**src/rtl/mestpro_mem_arbiter_if.sv**
```systemverilog
// Signal bundle between the two requesting ports, the arbiter and the MESTPro
// memory macro. The arbiter uses the slave view and its environment uses the master view.
interface mestpro_mem_arbiter_if #(
    parameter int ADDR_BITS = 8,
    parameter int DATA_BITS = 8
);
    // Handshake: a port raises reqN with weN/addrN/wdatN stable and holds them
    // until ackN pulses for one cycle. rdatN is valid on that pulse for a read
    // and holds until that port's next read.
    logic                 req0;
    logic                 we0;
    logic [ADDR_BITS-1:0] addr0;
    logic [DATA_BITS-1:0] wdat0;
    logic                 ack0;
    logic [DATA_BITS-1:0] rdat0;

    logic                 req1;
    logic                 we1;
    logic [ADDR_BITS-1:0] addr1;
    logic [DATA_BITS-1:0] wdat1;
    logic                 ack1;
    logic [DATA_BITS-1:0] rdat1;

    logic [ADDR_BITS-1:0] addr;
    logic [DATA_BITS-1:0] in_dat;
    logic                 WE;
    logic                 CS;
    logic [DATA_BITS-1:0] o_dat;

    logic [1:0]           dbg_state;

    modport slave (
        input  req0, we0, addr0, wdat0,
        output ack0, rdat0,
        input  req1, we1, addr1, wdat1,
        output ack1, rdat1,
        output addr, in_dat, WE, CS,
        input  o_dat,
        output dbg_state
    );

    modport master (
        output req0, we0, addr0, wdat0,
        input  ack0, rdat0,
        output req1, we1, addr1, wdat1,
        input  ack1, rdat1,
        input  addr, in_dat, WE, CS,
        output o_dat,
        input  dbg_state
    );
endinterface

```
**src/rtl/mestpro_mem_arbiter.sv**
```systemverilog
// Round-robin arbiter that serialises two single-word request ports onto the
// MESTPro memory macro: one CS pulse per granted access, one ack per access.
module mestpro_mem_arbiter #(
    parameter int ADDR_BITS = 8,
    parameter int DATA_BITS = 8,
    parameter int RD_LAT    = 1
) (
    input  logic                 CLK,
    input  logic                 RESET,
    mestpro_mem_arbiter_if.slave bus
);
    typedef enum logic [1:0] {
        IDLE  = 2'd0,
        ISSUE = 2'd1,
        WAIT  = 2'd2,
        ACK   = 2'd3
    } state_t;

    localparam logic [1:0] CNT_INIT = 2'(RD_LAT - 1);

    state_t               state_q, state_d;
    logic                 gnt_q, gnt_d;
    logic                 last_gnt_q, last_gnt_d;
    logic                 gnt_sel;
    logic [1:0]           cnt_q, cnt_d;
    logic [ADDR_BITS-1:0] addr_q, addr_d;
    logic [DATA_BITS-1:0] in_dat_q, in_dat_d;
    logic                 we_q, we_d;
    logic                 cs_q, cs_d;
    logic                 ack0_q, ack0_d;
    logic                 ack1_q, ack1_d;
    logic [DATA_BITS-1:0] rdat0_q, rdat0_d;
    logic [DATA_BITS-1:0] rdat1_q, rdat1_d;

    always_comb begin
        state_d    = state_q;
        gnt_d      = gnt_q;
        last_gnt_d = last_gnt_q;
        gnt_sel    = 1'b0;
        cnt_d      = cnt_q;
        addr_d     = addr_q;
        in_dat_d   = in_dat_q;
        we_d       = we_q;
        cs_d       = cs_q;
        ack0_d     = ack0_q;
        ack1_d     = ack1_q;
        rdat0_d    = rdat0_q;
        rdat1_d    = rdat1_q;

        case (state_q)
            IDLE: begin
                if (bus.req0 || bus.req1) begin
                    // Under contention the port that did not win last time goes first.
                    gnt_sel    = (bus.req0 && bus.req1) ? ~last_gnt_q : bus.req1;
                    gnt_d      = gnt_sel;
                    last_gnt_d = gnt_sel;
                    addr_d     = gnt_sel ? bus.addr1 : bus.addr0;
                    in_dat_d   = gnt_sel ? bus.wdat1 : bus.wdat0;
                    we_d       = gnt_sel ? bus.we1   : bus.we0;
                    cs_d       = 1'b1;
                    state_d    = ISSUE;
                end
            end
            ISSUE: begin
                cs_d = 1'b0;
                we_d = 1'b0;
                if (we_q) begin
                    ack0_d  = ~gnt_q;
                    ack1_d  = gnt_q;
                    state_d = ACK;
                end else begin
                    cnt_d   = CNT_INIT;
                    state_d = WAIT;
                end
            end
            WAIT: begin
                if (cnt_q == 2'd0) begin
                    if (gnt_q) begin
                        rdat1_d = bus.o_dat;
                    end else begin
                        rdat0_d = bus.o_dat;
                    end
                    ack0_d  = ~gnt_q;
                    ack1_d  = gnt_q;
                    state_d = ACK;
                end else begin
                    cnt_d = cnt_q - 2'd1;
                end
            end
            ACK: begin
                ack0_d  = 1'b0;
                ack1_d  = 1'b0;
                state_d = IDLE;
            end
            default: begin
                state_d = IDLE;
            end
        endcase
    end

    always_ff @(posedge CLK or negedge RESET) begin
        if (!RESET) begin
            state_q    <= IDLE;
            gnt_q      <= 1'b0;
            last_gnt_q <= 1'b1;
            cnt_q      <= 2'd0;
            addr_q     <= '0;
            in_dat_q   <= '0;
            we_q       <= 1'b0;
            cs_q       <= 1'b0;
            ack0_q     <= 1'b0;
            ack1_q     <= 1'b0;
            rdat0_q    <= '0;
            rdat1_q    <= '0;
        end else begin
            state_q    <= state_d;
            gnt_q      <= gnt_d;
            last_gnt_q <= last_gnt_d;
            cnt_q      <= cnt_d;
            addr_q     <= addr_d;
            in_dat_q   <= in_dat_d;
            we_q       <= we_d;
            cs_q       <= cs_d;
            ack0_q     <= ack0_d;
            ack1_q     <= ack1_d;
            rdat0_q    <= rdat0_d;
            rdat1_q    <= rdat1_d;
        end
    end

    assign bus.addr      = addr_q;
    assign bus.in_dat    = in_dat_q;
    assign bus.WE        = we_q;
    assign bus.CS        = cs_q;
    assign bus.ack0      = ack0_q;
    assign bus.ack1      = ack1_q;
    assign bus.rdat0     = rdat0_q;
    assign bus.rdat1     = rdat1_q;
    assign bus.dbg_state = state_q;
endmodule
```
**src/flat_wrapper.sv**
```systemverilog
// flat-port wrapper written by rule: the top's interface ports become plain ports
module mestpro_mem_arbiter_flat 
#(
    parameter int ADDR_BITS = 8,
    parameter int DATA_BITS = 8,
    parameter int RD_LAT    = 1
)
  (CLK, RESET, bus_req0, bus_we0, bus_addr0, bus_wdat0, bus_ack0, bus_rdat0, bus_req1, bus_we1, bus_addr1, bus_wdat1, bus_ack1, bus_rdat1, bus_addr, bus_in_dat, bus_WE, bus_CS, bus_o_dat, bus_dbg_state);
  mestpro_mem_arbiter_if #(.ADDR_BITS(ADDR_BITS), .DATA_BITS(DATA_BITS)) bus_i ();
  input  logic CLK;
  input  logic RESET;
  input wire logic [$bits(bus_i.req0)-1:0] bus_req0;
  input wire logic [$bits(bus_i.we0)-1:0] bus_we0;
  input wire logic [$bits(bus_i.addr0)-1:0] bus_addr0;
  input wire logic [$bits(bus_i.wdat0)-1:0] bus_wdat0;
  output wire logic [$bits(bus_i.ack0)-1:0] bus_ack0;
  output wire logic [$bits(bus_i.rdat0)-1:0] bus_rdat0;
  input wire logic [$bits(bus_i.req1)-1:0] bus_req1;
  input wire logic [$bits(bus_i.we1)-1:0] bus_we1;
  input wire logic [$bits(bus_i.addr1)-1:0] bus_addr1;
  input wire logic [$bits(bus_i.wdat1)-1:0] bus_wdat1;
  output wire logic [$bits(bus_i.ack1)-1:0] bus_ack1;
  output wire logic [$bits(bus_i.rdat1)-1:0] bus_rdat1;
  output wire logic [$bits(bus_i.addr)-1:0] bus_addr;
  output wire logic [$bits(bus_i.in_dat)-1:0] bus_in_dat;
  output wire logic [$bits(bus_i.WE)-1:0] bus_WE;
  output wire logic [$bits(bus_i.CS)-1:0] bus_CS;
  input wire logic [$bits(bus_i.o_dat)-1:0] bus_o_dat;
  output wire logic [$bits(bus_i.dbg_state)-1:0] bus_dbg_state;
  assign bus_i.req0 = bus_req0;
  assign bus_i.we0 = bus_we0;
  assign bus_i.addr0 = bus_addr0;
  assign bus_i.wdat0 = bus_wdat0;
  assign bus_ack0 = bus_i.ack0;
  assign bus_rdat0 = bus_i.rdat0;
  assign bus_i.req1 = bus_req1;
  assign bus_i.we1 = bus_we1;
  assign bus_i.addr1 = bus_addr1;
  assign bus_i.wdat1 = bus_wdat1;
  assign bus_ack1 = bus_i.ack1;
  assign bus_rdat1 = bus_i.rdat1;
  assign bus_addr = bus_i.addr;
  assign bus_in_dat = bus_i.in_dat;
  assign bus_WE = bus_i.WE;
  assign bus_CS = bus_i.CS;
  assign bus_i.o_dat = bus_o_dat;
  assign bus_dbg_state = bus_i.dbg_state;
  mestpro_mem_arbiter #(.ADDR_BITS(ADDR_BITS), .DATA_BITS(DATA_BITS), .RD_LAT(RD_LAT)) u_core (.CLK(CLK), .RESET(RESET), .bus(bus_i));
endmodule
```
**config.mk**
```make
export PLATFORM = asap7
export DESIGN_NAME = mestpro_mem_arbiter_flat
export DESIGN_NICKNAME = d
export VERILOG_FILES = /design/src/rtl/mestpro_mem_arbiter_if.sv /design/src/rtl/mestpro_mem_arbiter.sv /design/src/flat_wrapper.sv
export SDC_FILE = /design/constraint.sdc
export NUM_CORES = 1
export LEC_CHECK = 0
export BUFFER_PORTS_ARGS = -buffer_cell BUFx4_ASAP7_75t_R
export CAP_MARGIN = 20
export CORE_MARGIN = 0.5
export CORE_UTILIZATION = 46
export CORNER = BC
export CTS_BUF_LIST = BUFx8_ASAP7_75t_R BUFx16f_ASAP7_75t_R
export CTS_CLUSTER_SIZE = 8
export DETAILED_ROUTE_END_ITERATION = 6
export GPL_TIMING_DRIVEN = 0
export PLACE_DENSITY = 0.73
export SYNTH_ARGS = -nofsm -noshare
export SYNTH_HDL_FRONTEND = slang
export SYNTH_SLANG_ARGS = --single-unit
```
**constraint.sdc**
```tcl
# times in ps, capacitances in fF
create_clock -name CLK -period 170 [get_ports CLK]
set_clock_uncertainty 5 [all_clocks]
set_input_delay 34 -clock CLK [delete_from_list [all_inputs] [get_ports CLK]]
set_output_delay 34 -clock CLK [all_outputs]
set_load 1 [all_outputs]
```
**Yosys cells after proc, flatten, opt, wreduce, memory -nomap -nowiden**

Cells that the tools add are included.

- Register bits after elaboration: 42
- Input bits: 46
- Output and inout bits: 38
- Word-level logic and storage cells: 58

- Add/sub/neg operators: 1
- Equal/unequal tests: 8
- Muxes and demuxes: 21
- Bitwise logic cells: 2
- Reduce and logical (&&, ||, !) cells: 14

Operator list:

| cell | count |
|---|---|
| two-way mux 8 bit | 2 |
| AND reduction 3 bit | 4 |
| two-way mux 1 bit | 9 |
| two-way mux 2 bit | 4 |
| case mux 2 bit (4 select lines) | 1 |
| inequality test 2 x 1 -> 1 bit (second input constant) | 3 |
| case mux 1 bit (3 select lines) | 2 |
| AND reduction 2 bit | 3 |
| == test 2 bit (second input constant) | 2 |
| logical NOT 2 bit | 2 |
| inequality test 2 bit (second input constant) | 2 |
| case mux 1 bit (2 select lines) | 2 |
| case mux 2 bit (2 select lines) | 1 |
| nonzero test 2 bit | 2 |
| nonzero test 3 bit | 1 |
| == test 2 x 1 -> 1 bit (second input constant) | 1 |
| inverter 1 bit | 2 |
| subtractor 2 x 1 -> 2 bit (second input constant) | 1 |
| logical AND 1 bit | 1 |
| logical OR 1 bit | 1 |

**Depth between registers and ports, before layout**

Gate-level depths: netlist (run 1).

- Word-level depth: 5
- Depth in mapped cells: 7
- Mapped depth without buffers: 4

**Worst setup path after synthesis (run 1)**

No wires, ideal clock.

- Path kind: register -> register
- From: register u_core.state_q[1] (netlist: u_core.bus.dbg_state[1])
- To: register u_core.addr_q[6] (netlist: u_core.bus.addr[6])
- Setup time: 14.6 ps
- Arrival time: 145.3 ps
- Required time: 150.4 ps
- Slack: 5.0 ps
- Stages on the path, launching flop included: 7
- Path buffers: 2
- Clock period less this slack: 165.0 ps
- Cell sequence: DFFASRHQNx1 > BUFx12f > AND2x4 > NAND2x2 > BUFx6f > AO21x1 > OA22x2

- Word-level cells in the longest chain between the ends: 2

Ends and longest elaborated chain:

| element | RTL line | text |
|---|---|---|
| start: declaration | mestpro_mem_arbiter.sv:21 | `state_t state_q, state_d;` |
| start signal: assignment | mestpro_mem_arbiter.sv:116 | `state_q <= state_d;` |
| logical NOT 2 bit | mestpro_mem_arbiter.sv:50 | `case (state_q)` |
| AND reduction 2 bit (no line) | -- |  |
| end signal: assignment | mestpro_mem_arbiter.sv:120 | `addr_q <= addr_d;` |
| end: declaration | mestpro_mem_arbiter.sv:26 | `logic [ADDR_BITS-1:0] addr_q, addr_d;` |

Every way passes these cells.
A chain may end at the register's enable or synchronous reset.

**Worst setup path in the final report (run 1)**

- From: register u_core.state_q[1] (netlist: u_core.bus.dbg_state[1])
- To: output bus_dbg_state[1]

RTL lines:

| element | RTL line | text |
|---|---|---|
| end: declaration | flat_wrapper.sv:29 | `output wire logic [$bits(bus_i.dbg_state)-1:0] bus_dbg_state;` |

No word-level cell between the ends.

==> metrics.txt, run 1 <==
CP Launch Type flip-flop; CTS Hold Buffers Added 0; CP Class flip-flop to output port; CP endpoint bus_dbg_state[1]; count leader, synth DFFASRHQNx1; DRT Wirelength a little under 600 um; Slew Limit Fails 0; DIE WIDTH 9.19 um; f_max 5.95 GHz; Most used DFF post-synth DFFASRHQNx1; WP data arrival 129 ps; Die H slightly above 9 um; CP Data Required Time 131 ps; Max rail drop VDD around 10 mV; layout cell share with drive strength beyond 1 about 44%; RSZ-0062 raised after global routing no; drt first-iter violations 50; R2R setup slack ~2.7 ps; Slew @ Worst Pin between 80 and 90 ps; number of fill cells between 300 and 400; initial core utilization between 40% and 50%; number of cells after detailed placement 393; Slew headroom 74.9%; Worst R2R Path Depth 7; post-route insts no fill ~400; CP max stage delay about 42 ps; Reg2Reg Launch Point u_core.bus.dbg_state[1]$_DFFE_PN0P_; fin util roughly 70%; standby leakage power around 23 nW; Routability Congestion roughly 0.54; drt pass-1 iters 3; slowest cell on the critical path DFFASRHQNx1; Max Cap Viol 0; post-synth cell types 32; overflow left after global routing 0; Antenna diodes 0; FF+latch count, synth between 40 and 50; fin crit share around 99%; Die ar. 84.5 um^2; Clk Latency, worst-skew pair about 36 ps; vias in the first global route 2364; Final setup violation count 0; final hold violations 0; Yosys warning count 1; Worst Hold Slack ~4.8 ps; core area about 66 um^2; Area Growth Syn to Fin 45.1%; async set or reset register ratio after synthesis 100%; post-DP HPWL between 400 and 500 um; Clock Sinks between 40 and 50; global-route wire length before repair approximately 980 um; PwrDens between 40000 and 50000 nW/um^2; worst-path cell chain BUFx12 -> INVx8 -> BUFx4; Num CTS Buffers 5; ranking of synthesized cells by area DFFASRHQNx1 52%, AO21x1 10%, OA22x2 7.6%; largest net degree at the start of global routing 43; Max Fanout on Critical Path 10; top cells by count, synth 42 x DFFASRHQNx1, 40 x INVx1, 36 x AO21x1; io pins 84; outcome complete, no violations; worst min path class input port to asynchronous set/reset pin; sequential-to-total area share from yosys stat between 50% and 60%; drt wl/cell ~1.4 um; Routed Antenna Nets 0; Clock transition at path regs 13 ps; Root Buffer BUFx8; Reg-to-Reg End u_core.bus.rdat0[4]$_DFFE_PN0P_; post-synth top area share between 50% and 60%; CTS Buffer Depth 2; crit end category output port; H-Tree Depth 2; DR vias roughly 2300; row cnt 30; final routed DRC violation total 0; leading area contributor after synthesis DFFASRHQNx1; port bufs between 80 and 90; synthesized area just over 30 um^2; launch point of the worst path u_core.bus.dbg_state[1]$_DFFE_PN0P_; CTS tree built; Final #Nets around 390; vias per cell between 5 and 6; gr usage total 8.96%; Tmin final ~170 ps; mean post-synth cell area ~0.15 um^2; Synth Instances ~210
-- metrics by stage --
stage | worst slack [ps] | total power, mW | area [um^2] | setup TNS [ps]
2_1_floorplan | 5.03 | 1.50 | 32.7 | 0
3_3_place_gp | -3.98 | 1.90 | 42.9 | -28.3
3_5_place_dp | -4.34 | 1.91 | 42.9 | -31.8
4_1_cts | 1.42 | 2.20 | 44.2 | 0
5_1_grt | 0.0897 | 2.29 | 44.8 | 0
6_report | 1.96 | 2.22 | 44.8 | 0
-- metal layers --
metal	track usage, %	up-vias	wire, um
M2	18.9	1246	226
M1	-	912	-
M7	0	-	0
M4	3.91	51	49
M6	0	0	0
M3	17.8	125	280
M5	3.58	0	32
-- state kept, by name, summed over array words and instances (netlist names) --
| signal | count |
|---|---|
| u_core.bus.dbg_state | 2 |
| u_core.bus.ack0 | 1 |
| u_core.cnt_q | 2 |
| u_core.last_gnt_q | 1 |
| u_core.bus.WE | 1 |
| u_core.bus.rdat0 | 8 |
| u_core.bus.addr | 8 |
| u_core.bus.CS | 1 |
| u_core.bus.rdat1 | 8 |
| u_core.gnt_q | 1 |
| u_core.bus.in_dat | 8 |
| u_core.bus.ack1 | 1 |
-- cells by family (layout without fill, tap and decap cells) --
logic type | Yosys count | in the layout | synth area share (%)
xor+xnor | 1 | 1 | 0.519
simple gates | 49 | 49 | 14.4
buf+inv | 52 | 151 | 10.9
flops | 42 | 42 | 51.6
compound gates | 64 | 64 | 22.5
other cells | 1 | 42 | 0.142
-- worst max-delay path: cells and delay by family, from the launching register on --
kind,cells,cell delay [ps]
buf+inv,3,48
flops,1,42
-- layout by cell type, fill, tap and decap left out, types with 2 or more instances in the layout --
cell,n
BUFx8,5
INVx1,40
BUFx4,83
INVx5,2
NOR2x1,9
BUFx2,4
AND3x1,11
AO22x1,2
NAND2x1,3
BUFx6f,5
TIEHIx1,42
OR2x2,3
BUFx3,6
AND2x2,18
AO21x2,2
AO21x1,36
AOI21x1,2
OA22x2,16
DFFASRHQNx1,42
-- timing repair --
action,in CTS,in global routing
gates resized for setup,1,6
setup buffers,2,5
gates cloned,0,1
pin swaps,2,3
setup endpoints to repair,11,27
-- how the worst min path moves through the flow --
stage | slack (ps) | depth (start not counted) | to | startpoint
6_report | 5 | 1 | u_core.bus.addr[0]$_DFFE_PN0P_ | RESET
5_1_grt | 6 | 1 | u_core.bus.addr[0]$_DFFE_PN0P_ | RESET
4_1_cts | 7 | 1 | u_core.bus.addr[0]$_DFFE_PN0P_ | RESET
3_5_place_dp | 36 | 1 | u_core.cnt_q[1]$_DFFE_PN0P_ | u_core.cnt_q[1]$_DFFE_PN0P_
3_3_place_gp | 35 | 1 | u_core.cnt_q[1]$_DFFE_PN0P_ | u_core.cnt_q[1]$_DFFE_PN0P_
2_1_floorplan | 3 | 0 | u_core.last_gnt_q$_DFFE_PN1P_ | RESET
-- area by class of cell --
type	count	area, um^2	area share (%)
Multi-Input combinational cell	114	11.5	25.8
Inverter	42	2.04	4.56
Tap cell	60	1.75	3.90
Buffer	10	1.41	3.16
Tie cell	42	1.84	4.10
Sequential cell	42	15.9	35.5
Timing Repair Buffer	91	9.21	20.6
Clock buffer	5	0.875	1.95
Clock inverter	3	0.204	0.456
-- power breakdown --
group | total, mW | leakage [nW] | internal (mW) | switching, mW
clock | 0.275 | 0.892 | 0.141 | 0.134
combinational | 1.24 | 17.1 | 0.737 | 0.499
sequential | 0.708 | 4.87 | 0.625 | 0.0833
No activity file was read; power rests on OpenSTA's default activity.
==> run 2, diff against run 1 <==
Settings changed: MAX_ROUTING_LAYER set to M5.
==> metrics.txt, run 2 (synthesis gave the netlist of run 1 again) <==
outcome complete, no violations (unchanged); post-DP HPWL 439 um (unchanged); CTS tree built (unchanged); Fin Setup TNS 0 ps (unchanged); Area Growth Syn to Fin 45.1% (unchanged); H-Tree Depth 2 (unchanged); Final #Nets 394 (unchanged); Clock Sinks 42 (unchanged); final routed DRC violation total 0 (unchanged); overflow left after global routing 0 (unchanged); slowest cell on the critical path DFFASRHQNx1 (unchanged); drt wl/cell 1.44 um (about the same); final hold violations 0 (unchanged); io pins 84 (unchanged); Antenna diodes 0 (unchanged); port bufs 83 (unchanged); Clk Latency, worst-skew pair 37 ps (was 36 ps); DRT Wirelength 589 um (was 590 um); Tmin final 168 ps (about the same); drt pass-1 iters 4 (was 3); initial core utilization 47.1% (unchanged); RSZ-0062 raised after global routing no (unchanged); WP data arrival 187 ps (was 129 ps); Max Cap Viol 0 (unchanged); commonest non-fill, non-tap cell in the layout BUFx4 (unchanged); Num CTS Buffers 5 (unchanged); CTS Buffer Depth 2 (unchanged); CP Class flip-flop to flip-flop (was flip-flop to output port); Slew @ Worst Pin 80.1 ps (was 80.3 ps); M3 Use GR 17.5% (was 17.8%); grt M2 use 19.2% (was 18.9%); GR Util M4 3.53% (was 3.91%); family with the most delay on the worst path buffers and inverters (unchanged); CP max stage delay 42 ps (about the same); GR peak layer M2 (unchanged); DR vias 2330 (was 2334); worst-path cell chain BUFx12 -> AND2x4 -> NAND2x2 -> BUFx6f -> AO21x1 -> OA22x2 (was BUFx12 -> INVx8 -> BUFx4); number of cells after detailed placement 393 (unchanged); Die ar. 84.5 um^2 (unchanged); core area 65.6 um^2 (unchanged); Worst R2R Path Depth 6 (was 7); Routed Antenna Nets 0 (unchanged); Routability Congestion 0.556 (was 0.544); standby leakage power 22.8 nW (unchanged); vias per cell 5.70 (was 5.71); gr usage total 11.6% (was 8.96%); global-route wire length before repair 984 um (was 982 um); WP buf/inv 2 (was 3); f_max 5.96 GHz (was 5.95 GHz); Clock transition at path regs 13 ps (about the same); Reg-to-Reg End u_core.bus.addr[6]$_DFFE_PN0P_ (was u_core.bus.rdat0[4]$_DFFE_PN0P_); worst min path class input port to asynchronous set/reset pin (unchanged); row cnt 30 (unchanged); layout cell share with drive strength beyond 1 44.4% (unchanged); CP Data Required Time 189 ps (was 131 ps); critical path depth in cells 6 (was 3); Reg2Reg Launch Point u_core.bus.dbg_state[1]$_DFFE_PN0P_ (unchanged); Max Fanout on Critical Path 10 (unchanged); R2R setup slack 2 ps (was 3 ps); Slew headroom 75.0% (was 74.9%); Die H 9.19 um (unchanged); largest net degree at the start of global routing 43 (unchanged); fin crit share 98.7% (was 98.8%); vias in the first global route 2365 (was 2364); crit end category flip-flop (was output port); PwrDens 49500 nW/um^2 (about the same); Slew Limit Fails 0 (unchanged); DIE WIDTH 9.19 um (unchanged); Final setup violation count 0 (unchanged); post-route insts no fill 409 (unchanged); drt first-iter violations 41 (was 50); commonest non-fill, non-tap cells in the layout 83 x BUFx4, 42 x DFFASRHQNx1, 42 x TIEHIx1 (unchanged); Max rail drop VDD 10.4 mV (about the same); Root Buffer BUFx8 (unchanged); CP Launch Type flip-flop (unchanged)
==> run 2: report_power, final <==
part           switching (mW)  internal, mW  total, mW
Clock                   0.133         0.141      0.274
Sequential             0.0834         0.625      0.708
Combinational           0.499         0.737       1.24
==> run 2: what timing repair did <==
action | in CTS | in global routing
pin swaps | 2 | 3
setup endpoints to repair | 11 | 27
gates resized for setup | 1 | 6
gates cloned | 0 | 1
hold buffers | 0 | 0
setup buffers | 2 | 5
==> run 2: layout make-up <==
cell class                 instances  area, um^2
clock buffer                       5       0.875
tie                               42        1.84
timing repair buffer              91        9.21
tap                               60        1.75
inverter                          42        2.04
sequential                        42        15.9
multi-input combinational        114        11.5
fill                             364        20.8
buffer                            10        1.41
clock inverter                     3       0.204
==> run 2: worst max path at each step <==
stage                                                    from                                to  slack (ps)
after floorplan           u_core.bus.dbg_state[1]$_DFFE_PN0P_    u_core.bus.addr[6]$_DFFE_PN0P_           5
after detailed placement  u_core.bus.dbg_state[1]$_DFFE_PN0P_  u_core.bus.in_dat[3]$_DFFE_PN0P_          -4
final                     u_core.bus.dbg_state[1]$_DFFE_PN0P_    u_core.bus.addr[6]$_DFFE_PN0P_           2
after global placement    u_core.bus.dbg_state[1]$_DFFE_PN0P_  u_core.bus.in_dat[3]$_DFFE_PN0P_          -4
after global routing            u_core.last_gnt_q$_DFFE_PN1P_  u_core.bus.in_dat[5]$_DFFE_PN0P_        0.09
after CTS                 u_core.bus.dbg_state[0]$_DFFE_PN0P_                  bus_dbg_state[0]           1
==> run 2: through the flow <==
step	util, %	total power [mW]	hold WS [ps]	instance area [um^2]	worst slack, ps
floorplan	-	1.50	3.21	32.7	5.03
global placement	65.4	1.90	34.9	42.9	-4.08
detailed placement	65.4	1.91	35.5	42.9	-4.42
CTS	67.3	2.20	6.77	44.2	1.35
global route	68.3	2.29	5.85	44.8	0.0897
finish	68.3	2.22	4.78	44.8	2.15
==> run 2: layer usage <==
metal | vias to the layer above | routed length [um]
M7 | - | 0
M6 | 0 | 0
M5 | 0 | 37
M4 | 49 | 45
M3 | 125 | 277
M2 | 1244 | 229
M1 | 912 | -
